File: config.mk
export PLATFORM = asap7
export DESIGN_NAME = vec3_pair_join_flat
export DESIGN_NICKNAME = d
export VERILOG_FILES = /design/src/rtl/vec3_pair_join_if.sv /design/src/rtl/vec3_pair_join.sv /design/src/flat_wrapper.sv
export SDC_FILE = /design/constraint.sdc
export NUM_CORES = 1
export LEC_CHECK = 0
export ABC_AREA = 1
export BUFFER_PORTS_ARGS = -buffer_cell BUFx2_ASAP7_75t_R
export CORE_MARGIN = 2.5
export CORE_UTILIZATION = 58
export CORNER = TC
export CTS_BUF_LIST = BUFx4_ASAP7_75t_R BUFx8_ASAP7_75t_R
export DETAILED_ROUTE_END_ITERATION = 8
export PLACE_DENSITY = 0.81
export SKIP_CTS_REPAIR_TIMING = 1
export SLEW_MARGIN = 0
export SYNTH_ARGS = -nofsm -noshare
export SYNTH_HDL_FRONTEND = slang
export SYNTH_SLANG_ARGS = --single-unit
File: constraint.sdc
# times in ps, capacitances in fF
create_clock -name clock -period 290 [get_ports clock]
set_input_delay 14.5 -clock clock [delete_from_list [all_inputs] [get_ports clock]]
set_output_delay 14.5 -clock clock [all_outputs]
set_load 1 [all_outputs]
File: src/rtl/vec3_pair_join_if.sv
// Bundle of the two upstream show-ahead FIFO read ports and the downstream
// paired read port; the slave modport is the join, the master modport is its environment.
interface vec3_pair_join_if #(
    parameter int DATA_WIDTH = 32,
    parameter int ARRAY_SIZE = 3
);
    // Each vector packs ARRAY_SIZE two's-complement components, component 0 in the low bits.
    logic [ARRAY_SIZE-1:0][DATA_WIDTH-1:0] a_din;
    logic                                  a_empty;
    logic                                  a_rd_en;
    logic [ARRAY_SIZE-1:0][DATA_WIDTH-1:0] b_din;
    logic                                  b_empty;
    logic                                  b_rd_en;
    logic [ARRAY_SIZE-1:0][DATA_WIDTH-1:0] x;
    logic [ARRAY_SIZE-1:0][DATA_WIDTH-1:0] y;
    logic                                  out_empty;
    logic                                  out_rd_en;
    logic [15:0]                           pair_count;

    modport slave (
        input  a_din,
        input  a_empty,
        output a_rd_en,
        input  b_din,
        input  b_empty,
        output b_rd_en,
        output x,
        output y,
        output out_empty,
        input  out_rd_en,
        output pair_count
    );

    modport master (
        output a_din,
        output a_empty,
        input  a_rd_en,
        output b_din,
        output b_empty,
        input  b_rd_en,
        input  x,
        input  y,
        input  out_empty,
        output out_rd_en,
        input  pair_count
    );
endinterface

File: src/rtl/vec3_pair_join.sv
// Joins two show-ahead vec3 FIFO streams into a paired show-ahead stream
// through a two-entry pair buffer, popping both upstreams together or not at all.
module vec3_pair_join #(
    parameter int DATA_WIDTH = 32,
    parameter int ARRAY_SIZE = 3
) (
    input  logic                   clock,
    input  logic                   reset,
    vec3_pair_join_if.slave        bus
);
    typedef logic [ARRAY_SIZE-1:0][DATA_WIDTH-1:0] vec_t;

    typedef enum logic [1:0] {
        S_EMPTY = 2'd0,
        S_ONE   = 2'd1,
        S_FULL  = 2'd2
    } state_t;

    state_t      r_state;
    state_t      w_next_state;
    vec_t        r_entry_a [2];
    vec_t        r_entry_b [2];
    logic        r_wr_ptr;
    logic        r_rd_ptr;
    logic [15:0] r_pair_count;
    logic        w_pop;
    logic        w_load;

    // A pop frees a slot in the same cycle, so a full buffer can still accept a pair.
    assign w_pop  = bus.out_rd_en & (r_state != S_EMPTY);
    assign w_load = reset & ~bus.a_empty & ~bus.b_empty & ((r_state != S_FULL) | w_pop);

    assign bus.a_rd_en    = w_load;
    assign bus.b_rd_en    = w_load;
    assign bus.x          = r_entry_a[r_rd_ptr];
    assign bus.y          = r_entry_b[r_rd_ptr];
    assign bus.out_empty  = (r_state == S_EMPTY);
    assign bus.pair_count = r_pair_count;

    always_ff @(posedge clock or negedge reset) begin
        if (!reset) begin
            r_state <= S_EMPTY;
        end else begin
            r_state <= w_next_state;
        end
    end

    always_comb begin
        w_next_state = r_state;
        case (r_state)
            S_EMPTY: begin
                if (w_load) begin
                    w_next_state = S_ONE;
                end
            end
            S_ONE: begin
                if (w_load && !w_pop) begin
                    w_next_state = S_FULL;
                end else if (w_pop && !w_load) begin
                    w_next_state = S_EMPTY;
                end
            end
            S_FULL: begin
                if (w_pop && !w_load) begin
                    w_next_state = S_ONE;
                end
            end
            default: begin
                w_next_state = S_EMPTY;
            end
        endcase
    end

    // Entries are cleared on reset so the outputs read zero while empty after reset.
    always_ff @(posedge clock or negedge reset) begin
        if (!reset) begin
            for (int i = 0; i < 2; i++) begin
                r_entry_a[i] <= '0;
                r_entry_b[i] <= '0;
            end
            r_wr_ptr     <= 1'b0;
            r_rd_ptr     <= 1'b0;
            r_pair_count <= 16'd0;
        end else begin
            if (w_load) begin
                r_entry_a[r_wr_ptr] <= bus.a_din;
                r_entry_b[r_wr_ptr] <= bus.b_din;
                r_wr_ptr            <= ~r_wr_ptr;
            end
            if (w_pop) begin
                r_rd_ptr     <= ~r_rd_ptr;
                r_pair_count <= r_pair_count + 16'd1;
            end
        end
    end
endmodule
File: src/flat_wrapper.sv
// flat-port wrapper written by rule: the top's interface ports become plain ports
module vec3_pair_join_flat 
#(
    parameter int DATA_WIDTH = 32,
    parameter int ARRAY_SIZE = 3
)
  (clock, reset, bus_a_din, bus_a_empty, bus_a_rd_en, bus_b_din, bus_b_empty, bus_b_rd_en, bus_x, bus_y, bus_out_empty, bus_out_rd_en, bus_pair_count);
  vec3_pair_join_if #(.DATA_WIDTH(DATA_WIDTH), .ARRAY_SIZE(ARRAY_SIZE)) bus_i ();
  input  logic clock;
  input  logic reset;
  input wire logic [$bits(bus_i.a_din)-1:0] bus_a_din;
  input wire logic [$bits(bus_i.a_empty)-1:0] bus_a_empty;
  output wire logic [$bits(bus_i.a_rd_en)-1:0] bus_a_rd_en;
  input wire logic [$bits(bus_i.b_din)-1:0] bus_b_din;
  input wire logic [$bits(bus_i.b_empty)-1:0] bus_b_empty;
  output wire logic [$bits(bus_i.b_rd_en)-1:0] bus_b_rd_en;
  output wire logic [$bits(bus_i.x)-1:0] bus_x;
  output wire logic [$bits(bus_i.y)-1:0] bus_y;
  output wire logic [$bits(bus_i.out_empty)-1:0] bus_out_empty;
  input wire logic [$bits(bus_i.out_rd_en)-1:0] bus_out_rd_en;
  output wire logic [$bits(bus_i.pair_count)-1:0] bus_pair_count;
  assign bus_i.a_din = bus_a_din;
  assign bus_i.a_empty = bus_a_empty;
  assign bus_a_rd_en = bus_i.a_rd_en;
  assign bus_i.b_din = bus_b_din;
  assign bus_i.b_empty = bus_b_empty;
  assign bus_b_rd_en = bus_i.b_rd_en;
  assign bus_x = bus_i.x;
  assign bus_y = bus_i.y;
  assign bus_out_empty = bus_i.out_empty;
  assign bus_i.out_rd_en = bus_out_rd_en;
  assign bus_pair_count = bus_i.pair_count;
  vec3_pair_join #(.DATA_WIDTH(DATA_WIDTH), .ARRAY_SIZE(ARRAY_SIZE)) u_core (.clock(clock), .reset(reset), .bus(bus_i));
endmodule
# == Word level (Yosys, flattened, before mapping) ==
# Index checks and enable logic that the tools add are counted.
# classes
n_mux,15
n_eq_ne,6
add_sub_neg,1
n_reduce_logical,8
magnitude_cmp,3
bitwise_logic,11
# op_table
op,n
$mux 96,7
$bwmux 192,2
$demux 96 s1,1
$add 16x1->16 const B,1
$mux 2,4
$pmux 2 s3,1
$and 1x1->1,4
$ge 2x2->1 const B,2
$ne 2x1->1 const B,2
$not 1->1,4
$not 1->2,2
$logic_and 1x1->1,3
$ne 3x1->1 const B,1
$reduce_and 3->1,1
$eq 2x1->1 const B,1
$eq 2x2->1 const B,1
$logic_not 1->1,2
$logic_not 2->1,1
$lt 2x1->1 const B,1
$ne 2x2->1 const B,1
$reduce_bool 2->1,1
$or 1x1->1,1
# word_totals
register_bits,404
word_cells,60
input_bits,197

# == Longest topological paths before layout ==
# Gate-level depths: netlist (run 1).
# depth
word_depth,9
depth_mapped,9
mapped_depth_nobuf,6

# == Worst setup path after synthesis (run 1) ==
# No wires, ideal clock.
# synth_path
path_type,reg-to-reg
startpoint,reg u_core.r_state[1]
endpoint,reg u_core.r_entry_b[130] (netlist name)
arrival_ps,252.7
t_required_ps,271.2
stages_incl_launch_ff,9
n_path_buf,3
synth_period_minus_slack_ps,271.5
setup_slack_ps,18.5
cell_sequence,DFFASRHQNx1 > INVx3 > NAND2x1 > OA21x2 > BUFx6f > NAND2x2 > BUFx3 > BUFx3 > OA21x2
# synth_between
elab_chain_len,4
word_cells_on_any_way,5
cone_classes,eq/ne (1); bitwise (3); reduce/logical (1)
# synth_lines
item,line_no,rtl
from (decl),vec3_pair_join.sv:19,state_t r_state;
from (signal assigned),vec3_pair_join.sv:44,r_state <= w_next_state;
$reduce_bool 2->1,vec3_pair_join.sv:30,assign w_pop = bus.out_rd_en & (r_state != S_EMPTY);
$and 1x1->1,vec3_pair_join.sv:30,
$or 1x1->1 (*),vec3_pair_join.sv:31,assign w_load = reset & ~bus.a_empty & ~bus.b_empty & ((r_state != S_FULL) | w_pop);
$and 1x1->1 (*),vec3_pair_join.sv:31,
named net bus_a_rd_en,flat_wrapper.sv:13,output wire logic [$bits(bus_i.a_rd_en)-1:0] bus_a_rd_en;
"to (signal, indexed assignment)",vec3_pair_join.sv:87,r_entry_b[r_wr_ptr] <= bus.b_din;
to (decl),vec3_pair_join.sv:22,vec_t r_entry_b [2];
# Mark *: on every way through the listed nets, which the timed path passes. The rest lies on a longest branch.
# A chain may end at the register's enable or synchronous reset.

# == Worst setup path after layout (run 1) ==
# layout_path
startpoint,reg u_core.r_rd_ptr
endpoint,out bus_x[35]
# layout_between
elab_chain_len,4
# layout_lines
item,line_no,rtl
from (decl),vec3_pair_join.sv:24,logic r_rd_ptr;
from (signal assigned),vec3_pair_join.sv:91,r_rd_ptr <= ~r_rd_ptr;
$not 1->2 (implied by the code),vec3_pair_join.sv:35,assign bus.x = r_entry_a[r_rd_ptr];
$mux 96 (implied by the code) (3 in a row),vec3_pair_join.sv:35,
to (decl),flat_wrapper.sv:17,output wire logic [$bits(bus_i.x)-1:0] bus_x;
# No other way between the ends. The select of a mux whose other input is x is not followed.

==> results.toml, run 1 <==
[grt]
grt_max_degree = 121
use_m2 = 0.2213
use_m4 = 0.06349
grt_pass1_wl_mm = 10.44
busiest_layer = "M2"
grt_pass1_vias = 18210
grt-ovfl-total = 0
use_m3 = 0.1991
track_usage = 0.1066

[logic_synthesis]
ys_seq_area_frac = 0.5214
netlist.top_cell.by_area = "DFFASRHQNx1"
ys_types = 26
synth_area_um2 = 293.7
synthesis.instances = 1764
ys_warn_count = 1
synth-seq-cells = 404
synth_top_area_frac = 0.5214
ys_top_cells_by_area = "DFFASRHQNx1 (52%), OA21x2 (13%), NAND2x1 (8.8%)"
postSynthAreaPerCell_um2 = 0.1665

[timing]
finalMaxSlewViolations = 0
finalSetupTns_ps = -7973
tightest_slew_ps = 310.0
fin_skew_ps = 5.305
min_period_ps = 338.7
max_clock_freq_mhz = 2953
finalHoldViolations = 112
fin_crit_sh = 1.168
slew_headroom = 0.03129
finalSetupViolCount = 223
setup_ws_ps = -48.69
finalHoldWorstSlack_ps = -46.69
rsz0062_at_grt = "true"

[placement]
gp_congestion = 0.5564
numPortBuffers = 407
place_hpwl_mm = 5.087

[pwr]
pwr-share-comb = 0.478
sw_frac_of_total = 0.3404
intPower_mw = 6.338
power_frac_seq = 0.375
p_sw_mw = 3.272
pwr-share-clk = 0.147
ir_drop_v = 0.01094
p_leak_nw = 310.3
power_density_nw_per_um2 = 23810
total_power_mw = 9.610

[hold_path]
hp-class = "in2reg"

[status]
failed_checks = "negative hold slack, negative setup slack"
status = "finished with violations"

[finish]
syn_to_final_growth_pct = 37.44
diodes = 0
multi_input_area_um2 = 124.9
fin_nets = 3353
final_layout_size_suffix_gt1_frac = 0.5806
fillers = 1722
seqCellArea_um2 = 153.1

[critical_path]
critPathLaunchType = "flop"
worstPathRequired_ps = 276
cp_slowest_stage_delay_ps = 74
crit_top_cell = "BUFx12f"
crit_path_end_kind = "primary output"
critPathMaxFanout = 8
path_cells = "BUFx10 > INVx8 > BUFx12f > BUFx12f > BUFx6f > AOI21x1 > BUFx2"
worst_path_max_delay_cell = "DFFASRHQNx1"
crit_arrival_ps = 324
path_class = "reg2out"

[clock_tree]
ctsHtreeMaxLevel = 2
cts_buffer_depth = 3
root_buffer = "BUFx8"
cts.sinks = 404
clk_pin_slew_ps = 17
clk_latency_ps = 87
cts_tree = "done"
cts_inserted_buffers = 48

[die]
fp-row-count = 82
coreArea_um2 = 497.4
io_pins = 408
die_x_um = 27.50
die_h_um = 27.50
initial_utilization = 0.5906
dieArea_um2 = 756.5

[routing]
wl_per_cell_um = 2.512
drtPass1Iterations = 4
vias = 23330
routed_via_density = 6.955
drc = 0
wl_mm = 8.426
drt_iter0_drc = 475
antenna_left = 0

[job]
cap_viol_max_count = 0
-- synth_stat cells --
master	instances
XOR2x2	13
AO22x1	1
AND2x2	195
OA21x2	387
DFFASRHQNx1	404
AOI21x1	197
BUFx4f	8
INVx2	1
BUFx2	49
NOR3x1	1
AOI211x1	1
AO21x1	2
INVx3	1
NAND2x1	297
TIEHIx1	1
NAND3x1	5
BUFx12f	22
NOR2x1	8
AND4x1	2
BUFx3	40
INVx1	21
BUFx6f	9
AND3x1	3
NAND2x2	94
AND3x4	1
NOR3x2	1
-- worst max-delay path, delay by kind of cell (launching register included) --
kind	cells	cell delay, ps
buffers and inverters	6	137
flip-flops	1	74
AO/OA/AOI/OAI	1	12
-- logic make-up after synthesis --
group                  after synthesis  synth area share
other                                1         0.0001489
buffers and inverters              151           0.05495
AND/OR/NAND/NOR                    607            0.2021
XOR/XNOR                            13          0.007098
AO/OA/AOI/OAI                      588            0.2143
flip-flops                         404            0.5214
-- sequential cells by signal (all words and copies together), names as in the netlist --
| register | flops |
|---|---|
| u_core.r_entry_a | 192 |
| u_core.r_entry_b | 192 |
| u_core.bus.pair_count | 16 |
| u_core.r_state | 2 |
| u_core.r_rd_ptr | 1 |
| u_core.r_wr_ptr | 1 |
-- per-layer routing --
layer | vias up | routed length, µm | share of wire
M4 | 353 | 1370 | 0.16
M3 | 2209 | 4204 | 0.50
M2 | 12600 | 2337 | 0.28
M5 | 4 | 514 | 0.061
M1 | 8156 | - | -
M6 | 0 | 0 | 0
M7 | - | 0 | 0
-- placed cells by master (no fill, tap or decap) --
cell         count
BUFx2          884
DFFASRHQNx1    404
TIEHIx1        404
OA21x2         387
NAND2x1        290
AOI21x1        197
AND2x2         194
BUFx3          114
NAND2x2        101
BUFx8           64
BUFx12f         34
BUFx6f          23
INVx1           20
BUFx4           16
XOR2x2          13
NOR2x1           8
INVx2            7
NAND3x1          5
AND3x1           3
BUFx16f          3
INVx3            2
AO21x1           2
AND4x1           2
BUFx4f           2
BUFx10           2
AND3x4           1
INVx8            1
AND2x4           1
AO22x1           1
NOR3x1           1
NOR3x2           1
AOI211x1         1
INVx4            1
BUFx24           1
-- layout make-up --
type,count,area share
Sequential cell,404,0.3794
Multi-Input combinational cell,1208,0.3093
Timing Repair Buffer,1067,0.2210
Tie cell,404,0.04377
Clock buffer,76,0.03059
Tap cell,164,0.01185
Inverter,23,0.002853
Clock inverter,8,0.001264
-- worst paths after layout --
kind / startpoint / end / slack (ps) / depth (start not counted)
max: u_core.r_rd_ptr / bus_x[35] / -49 / 7
min: bus_b_din[46] / u_core.r_entry_b[142] / -47 / 2
max reg2reg: u_core.r_state[1] / u_core.r_entry_b[143] / -12 / 8
min reg2reg: u_core.bus.pair_count[13] / u_core.bus.pair_count[13] / 62 / 1
max in group asynchronous: reset / u_core.r_entry_a[176] / 92 / 5
min in group asynchronous: reset / u_core.r_entry_b[191] / -39 / 3
-- power groups by stage --
| stage | Combinational, mW | Sequential [mW] | Clock, mW |
|---|---|---|---|
| final | 4.60 | 3.60 | 1.41 |
| after global routing | 4.79 | 3.64 | 1.47 |
| after CTS | 3.98 | 3.56 | 1.41 |
| after detailed placement | 3.97 | 3.60 | 0 |
| after global placement | 3.93 | 3.57 | 0 |
| after floorplan | 2.90 | 3.52 | 0 |
-- through the flow --
| stage | cells | hold WS [ps] | area (µm²) | setup WS (ps) | utilization |
|---|---|---|---|---|---|
| after floorplan | 2167 | -6.663 | 311.4 | 18.47 | - |
| after global placement | 2674 | 12.45 | 339.4 | 12.92 | 0.6824 |
| after detailed placement | 2674 | 12.34 | 339.4 | 8.009 | 0.6824 |
| after CTS | 2758 | -83.68 | 352.3 | -71.75 | 0.7083 |
| after global routing | 3354 | -52.76 | 403.7 | -61.90 | 0.8117 |
| final | 3354 | -46.69 | 403.7 | -48.69 | 0.8117 |
No activity file was read; power rests on OpenSTA's default activity.
==> run 2: changes to the inputs <==
--- a/config.mk
+++ b/config.mk
@@ -13,6 +13,7 @@
 export CTS_BUF_LIST = BUFx4_ASAP7_75t_R BUFx8_ASAP7_75t_R
 export DETAILED_ROUTE_END_ITERATION = 8
 export PLACE_DENSITY = 0.81
+export RECOVER_POWER = 25
 export SKIP_CTS_REPAIR_TIMING = 1
 export SLEW_MARGIN = 0
 export SYNTH_ARGS = -nofsm -noshare
==> run 2 against run 1 <==
The run ends with negative hold slack, max-slew violations, negative setup slack unresolved; clock power is essentially flat; count of clock-buffer cells in the layout unchanged; fmax barely moved; first-iteration DRC count is 0.42% higher; non-clock buffer count stayed put; hold slack hardly changed; global-route usage did not move; critical path type unchanged.
==> results.toml, run 2 (synthesis gave the netlist of run 1 again) <==
[status]
status = "finished with violations"
failed_checks = "negative hold slack, max-slew violations, negative setup slack"

[timing]
fin_skew_ps = 5.354
finalHoldWorstSlack_ps = -46.69
max_clock_freq_mhz = 2953
fin_crit_sh = 1.168
rsz0062_at_grt = "true"
setup_ws_ps = -48.69
finalSetupViolCount = 221
slew_headroom = -0.2106
tightest_slew_ps = 387.4
finalMaxSlewViolations = 89
finalHoldViolations = 112
min_period_ps = 338.7

[critical_path]
crit_arrival_ps = 324
worst_path_max_delay_cell = "DFFASRHQNx1"
critPathLaunchType = "flop"
critPathMaxFanout = 8
worstPathRequired_ps = 276
path_buf_inv = 6
crit_path_end_kind = "primary output"
path_cells = "BUFx10 > INVx8 > BUFx12f > BUFx12f > BUFx6f > AOI21x1 > BUFx2"
critPathTopFamily = "buffers and inverters"
crit_top_cell = "BUFx12f"
cp_slowest_stage_delay_ps = 74
path_class = "reg2out"

[clock_tree]
ctsHtreeMaxLevel = 2
clk_latency_ps = 87
cts_buffer_depth = 3
clk_pin_slew_ps = 17
cts.sinks = 404
root_buffer = "BUFx8"
cts_inserted_buffers = 48
cts_tree = "done"

[routing]
drt_iter0_drc = 477
drc = 0
vias = 23320
antenna_left = 0
wl_mm = 8.431
drtPass1Iterations = 4
wl_per_cell_um = 2.514
routed_via_density = 6.953

[hold_path]
hp-class = "in2reg"

[placement]
dpl.cell_count = 2674
place_hpwl_mm = 5.087
gp_congestion = 0.5564
numPortBuffers = 407

[die]
die_h_um = 27.50
fp-row-count = 82
coreArea_um2 = 497.4
dieArea_um2 = 756.5
initial_utilization = 0.5906
io_pins = 408
die_x_um = 27.50

[finish]
layout.cells.non_filler = 3354
final_cell_mix = "BUFx2 (887), DFFASRHQNx1 (404), TIEHIx1 (404)"
final_common_cell = "BUFx2"
fin_nets = 3353
seqCellArea_um2 = 153.1
fillers = 1727
multi_input_area_um2 = 124.9
diodes = 0
syn_to_final_growth_pct = 37.38
final_util = 0.8114
final_layout_size_suffix_gt1_frac = 0.5806

[pwr]
power_frac_seq = 0.375
power_density_nw_per_um2 = 23820
ir_drop_v = 0.01095
p_leak_nw = 310.0
p_sw_mw = 3.272
pwr-share-clk = 0.147
pwr-share-comb = 0.478
intPower_mw = 6.339
sw_frac_of_total = 0.3404

[job]
cap_viol_max_count = 0

[grt]
grt_max_degree = 121
grt_pass1_wl_mm = 10.44
grt_pass1_vias = 18210
track_usage = 0.1066
grt-ovfl-total = 0
run 2: changes by cell type in the layout (fill, tap and decap cells not counted):
cell	change
BUFx6f	-1
BUFx8	-1
BUFx3	-2
BUFx4	+1
BUFx2	+3
run 2: cell type report:
class | count | area share
Tap cell | 164 | 0.01185
Sequential cell | 404 | 0.3795
Tie cell | 404 | 0.04379
Clock buffer | 76 | 0.03060
Timing Repair Buffer | 1067 | 0.2207
Inverter | 23 | 0.002854
Multi-Input combinational cell | 1208 | 0.3095
Clock inverter | 8 | 0.001265
run 2: worst paths after layout:
check                                     startpoint                         to  slack [ps]  depth (start not counted)
max                                  u_core.r_rd_ptr                  bus_x[35]         -49                          7
min                                    bus_b_din[46]      u_core.r_entry_b[142]         -47                          2
max reg2reg                        u_core.r_state[1]      u_core.r_entry_b[143]         -12                          8
min reg2reg                u_core.bus.pair_count[13]  u_core.bus.pair_count[13]          62                          1
max in group asynchronous                      reset      u_core.r_entry_a[176]          55                          5
min in group asynchronous                      reset      u_core.r_entry_b[191]         -37                          3
run 2: metal layers:
layer	wire length, µm	track usage	vias to the layer above	part of all wire
M5	514	0.04533	4	0.061
M2	2337	0.2213	12600	0.28
M7	0	0	-	0
M6	0	0	0	0
M4	1374	0.06349	355	0.16
M1	-	-	8156	-
M3	4204	0.1991	2205	0.50
run 2: stage by stage:
step / hold WS, ps / total power [mW] / setup WS [ps] / cell area, µm² / TNS, ps
2_1_floorplan: -6.663 / 6.422 / 18.47 / 311.4 / 0
3_3_place_gp: 12.45 / 7.503 / 12.92 / 339.4 / 0
3_5_place_dp: 12.34 / 7.561 / 8.009 / 339.4 / 0
4_1_cts: -83.68 / 8.950 / -71.75 / 352.3 / -11587
5_1_grt: -52.76 / 9.900 / -61.90 / 403.5 / -10277
6_report: -46.69 / 9.611 / -48.69 / 403.5 / -7968
run 2: power by group through the flow:
stage               registers [mW]  logic, mW  clock network (mW)
floorplan                     3.52       2.90                   0
global placement              3.57       3.93                   0
detailed placement            3.60       3.97                   0
CTS                           3.56       3.98                1.41
global route                  3.64       4.79                1.47
finish                        3.61       4.60                1.41
==> run 3: changes to the inputs <==
--- a/config.mk
+++ b/config.mk
@@ -5,15 +5,16 @@
 export SDC_FILE = /design/constraint.sdc
 export NUM_CORES = 1
 export LEC_CHECK = 0
-export ABC_AREA = 1
+export ABC_CLOCK_PERIOD_IN_PS = 290
 export BUFFER_PORTS_ARGS = -buffer_cell BUFx2_ASAP7_75t_R
 export CORE_MARGIN = 2.5
-export CORE_UTILIZATION = 58
+export CORE_UTILIZATION = 59
 export CORNER = TC
 export CTS_BUF_LIST = BUFx4_ASAP7_75t_R BUFx8_ASAP7_75t_R
 export DETAILED_ROUTE_END_ITERATION = 8
-export PLACE_DENSITY = 0.81
+export PLACE_DENSITY = 0.82
 export RECOVER_POWER = 25
+export REMOVE_ABC_BUFFERS = 1
 export SKIP_CTS_REPAIR_TIMING = 1
 export SLEW_MARGIN = 0
 export SYNTH_ARGS = -nofsm -noshare
==> run 3 against run 2 <==
Cell area grew 3.6%; non-clock buffer count grew 73; the run ends with negative hold slack, negative setup slack unresolved; critical endpoint is now u_core.r_entry_a[106]; clock power is essentially flat; synthesized cell count grew 27%; global-route usage grew 1.3 points; critical path type is now reg2reg.
==> results.toml, run 3 <==
[status]
status = "finished with violations"
failed_checks = "negative hold slack, negative setup slack"

[clock_tree]
ctsHtreeMaxLevel = 2
cts_buffer_depth = 3
root_buffer = "BUFx8"
cts.sinks = 404
clk_pin_slew_ps = 16
clk_latency_ps = 88
cts_tree = "done"
cts_inserted_buffers = 47

[timing]
tightest_slew_ps = 247.5
slew_headroom = 0.2267
finalMaxSlewViolations = 0
min_period_ps = 333.8
finalHoldViolations = 18
finalSetupViolCount = 363
max_clock_freq_mhz = 2996
fin_crit_sh = 1.151
finalHoldWorstSlack_ps = -33.90
setup_ws_ps = -43.83
rsz0062_at_grt = "true"
fin_skew_ps = 5.343

[logic_synthesis]
synth_commonest_cells = "INVx1 (406), DFFASRHQNx1 (404), AND4x1 (385), AO21x1 (385), NAND2x1 (194)"
synthArstFlopShare = 1.000
synthesis.instances = 2236
synth_area_um2 = 303.7
ys_types = 26
synth_top_area_frac = 0.5042
dominantRegCellSynth = "DFFASRHQNx1"
netlist.top_cell.by_area = "DFFASRHQNx1"
synth-seq-cells = 404
ys_top_cells_by_area = "DFFASRHQNx1 (50%), AND4x1 (13%), AO21x1 (11%)"
postSynthAreaPerCell_um2 = 0.1358
yosysMostFrequentCell = "INVx1"
ys_seq_area_frac = 0.5042
ys_warn_count = 1

[critical_path]
path_class = "reg2reg"
path_cells = "INVx2 > OR3x1 > BUFx6f > BUFx24 > AND4x1 > AO21x1"
cp_slowest_stage_delay_ps = 64
cp-startpoint = "u_core.r_state[0]"
worstPathRequired_ps = 369
rr_startpoint = "u_core.r_state[0]"
crit_path_end_kind = "flop"
critPathTopFamily = "simple AND/OR/NAND/NOR gates"
critPathLaunchType = "flop"
crit_arrival_ps = 413
worst_path_max_delay_cell = "DFFASRHQNx1"
critPathMaxFanout = 104
path_buf_inv = 3

[routing]
vias = 28820
wl_per_cell_um = 2.625
drt_iter0_drc = 885
drc = 0
routed_via_density = 7.568
drtPass1Iterations = 4
wl_mm = 9.996
antenna_left = 0

[hold_path]
hp-class = "in2reg"
min_from = "bus_a_din[63]"

[grt]
grt_max_degree = 109
track_usage = 0.1199
grt-ovfl-total = 0
grt_pass1_vias = 21300
grt_pass1_wl_mm = 11.93

[finish]
diodes = 0
seqCellArea_um2 = 153.1
multi_input_area_um2 = 119.1
final_common_cell = "BUFx2"
syn_to_final_growth_pct = 37.59
fin_nets = 3808
fillers = 1709
final_cell_mix = "BUFx2 (1011), INVx1 (404), DFFASRHQNx1 (404), TIEHIx1 (404)"
final_layout_size_suffix_gt1_frac = 0.4102

[die]
die_x_um = 27.69
coreArea_um2 = 507.0
initial_utilization = 0.5990
fp-row-count = 83
die_h_um = 27.69
dieArea_um2 = 766.7
io_pins = 408

[pwr]
power_frac_seq = 0.337
power_density_nw_per_um2 = 22700
pwr-share-comb = 0.516
ir_drop_v = 0.01113
intPower_mw = 5.984
pwr-share-clk = 0.147
total_power_mw = 9.487
sw_frac_of_total = 0.3692
p_leak_nw = 303.4
p_sw_mw = 3.503

[placement]
gp_congestion = 0.5673
place_hpwl_mm = 5.431
dp_slack_ps = 9.823
numPortBuffers = 407

[job]
cap_viol_max_count = 0
[run 3: changes by cell type after synthesis, sizes merged, moves of 15 or more]
cell	before	now
AOI21	197	0
OA21	387	192
XNOR2	0	15
AND2	195	5
BUF	128	217
AO21	2	385
INV	23	407
AND4	2	385
NAND2	391	195
[run 3: worst paths after layout]
path	to	slack, ps	cells after the start
worst max-delay path	u_core.r_entry_a[106]	-44	6
worst min-delay path	u_core.r_entry_a[63]	-34	3
worst max register to register	u_core.r_entry_a[106]	-44	6
worst min register to register	u_core.r_entry_b[22]	70	2
max in group asynchronous	u_core.r_entry_a[174]	38	6
min in group asynchronous	u_core.r_entry_a[162]	34	5
[run 3: worst reg2reg max path: stages, from the launching register on]
cell	delay, ps
DFFASRHQNx1	64
INVx2	12
OR3x1	38
BUFx6f	31
BUFx24	37
AND4x1	121
AO21x1	24
[run 3: layout make-up]
class | count | share of cell area
tie | 404 | 0.04228
tap | 166 | 0.01158
clock inverter | 2 | 0.0002791
multi-input combinational | 1207 | 0.2849
timing repair buffer | 1140 | 0.2219
inverter | 407 | 0.04284
sequential | 404 | 0.3665
clock buffer | 78 | 0.02969
[run 3: metal layers]
layer / GRT usage / routed length [µm]
M7: 0 / 0
M6: 0 / 7
M5: 0.03994 / 540
M4: 0.06848 / 1941
M3: 0.2250 / 4903
M2: 0.2609 / 2602
[run 3: power groups by stage]
stage	combinational [mW]	sequential, mW	clock (mW)
2_1_floorplan	1.67	2.77	0
3_3_place_gp	4.13	3.15	0
3_5_place_dp	4.17	3.16	0
4_1_cts	4.20	3.13	1.38
5_1_grt	5.06	3.23	1.44
6_report	4.89	3.20	1.40
[run 3: per-stage QoR]
| stage | setup TNS (ps) | utilization | hold WS, ps | std cells | cell area, µm² |
|---|---|---|---|---|---|
| floorplan | -853832 | - | -6.663 | 2422 | 304.5 |
| global placement | 0 | 0.6849 | 52.28 | 3057 | 347.3 |
| detailed placement | 0 | 0.6849 | 52.93 | 3057 | 347.3 |
| CTS | -6142 | 0.7096 | -43.25 | 3137 | 359.8 |
| global route | -9119 | 0.8242 | -38.73 | 3808 | 417.9 |
| finish | -8045 | 0.8242 | -33.90 | 3808 | 417.9 |
[run 3: logic make-up after synthesis]
| logic type | count (synthesis) | share of synthesized area |
|---|---|---|
| buf+inv | 624 | 0.1142 |
| compound gates | 582 | 0.1774 |
| flops | 404 | 0.5042 |
| simple gates | 610 | 0.1960 |
| xor+xnor | 15 | 0.008017 |
| other cells | 1 | 0.0001440 |
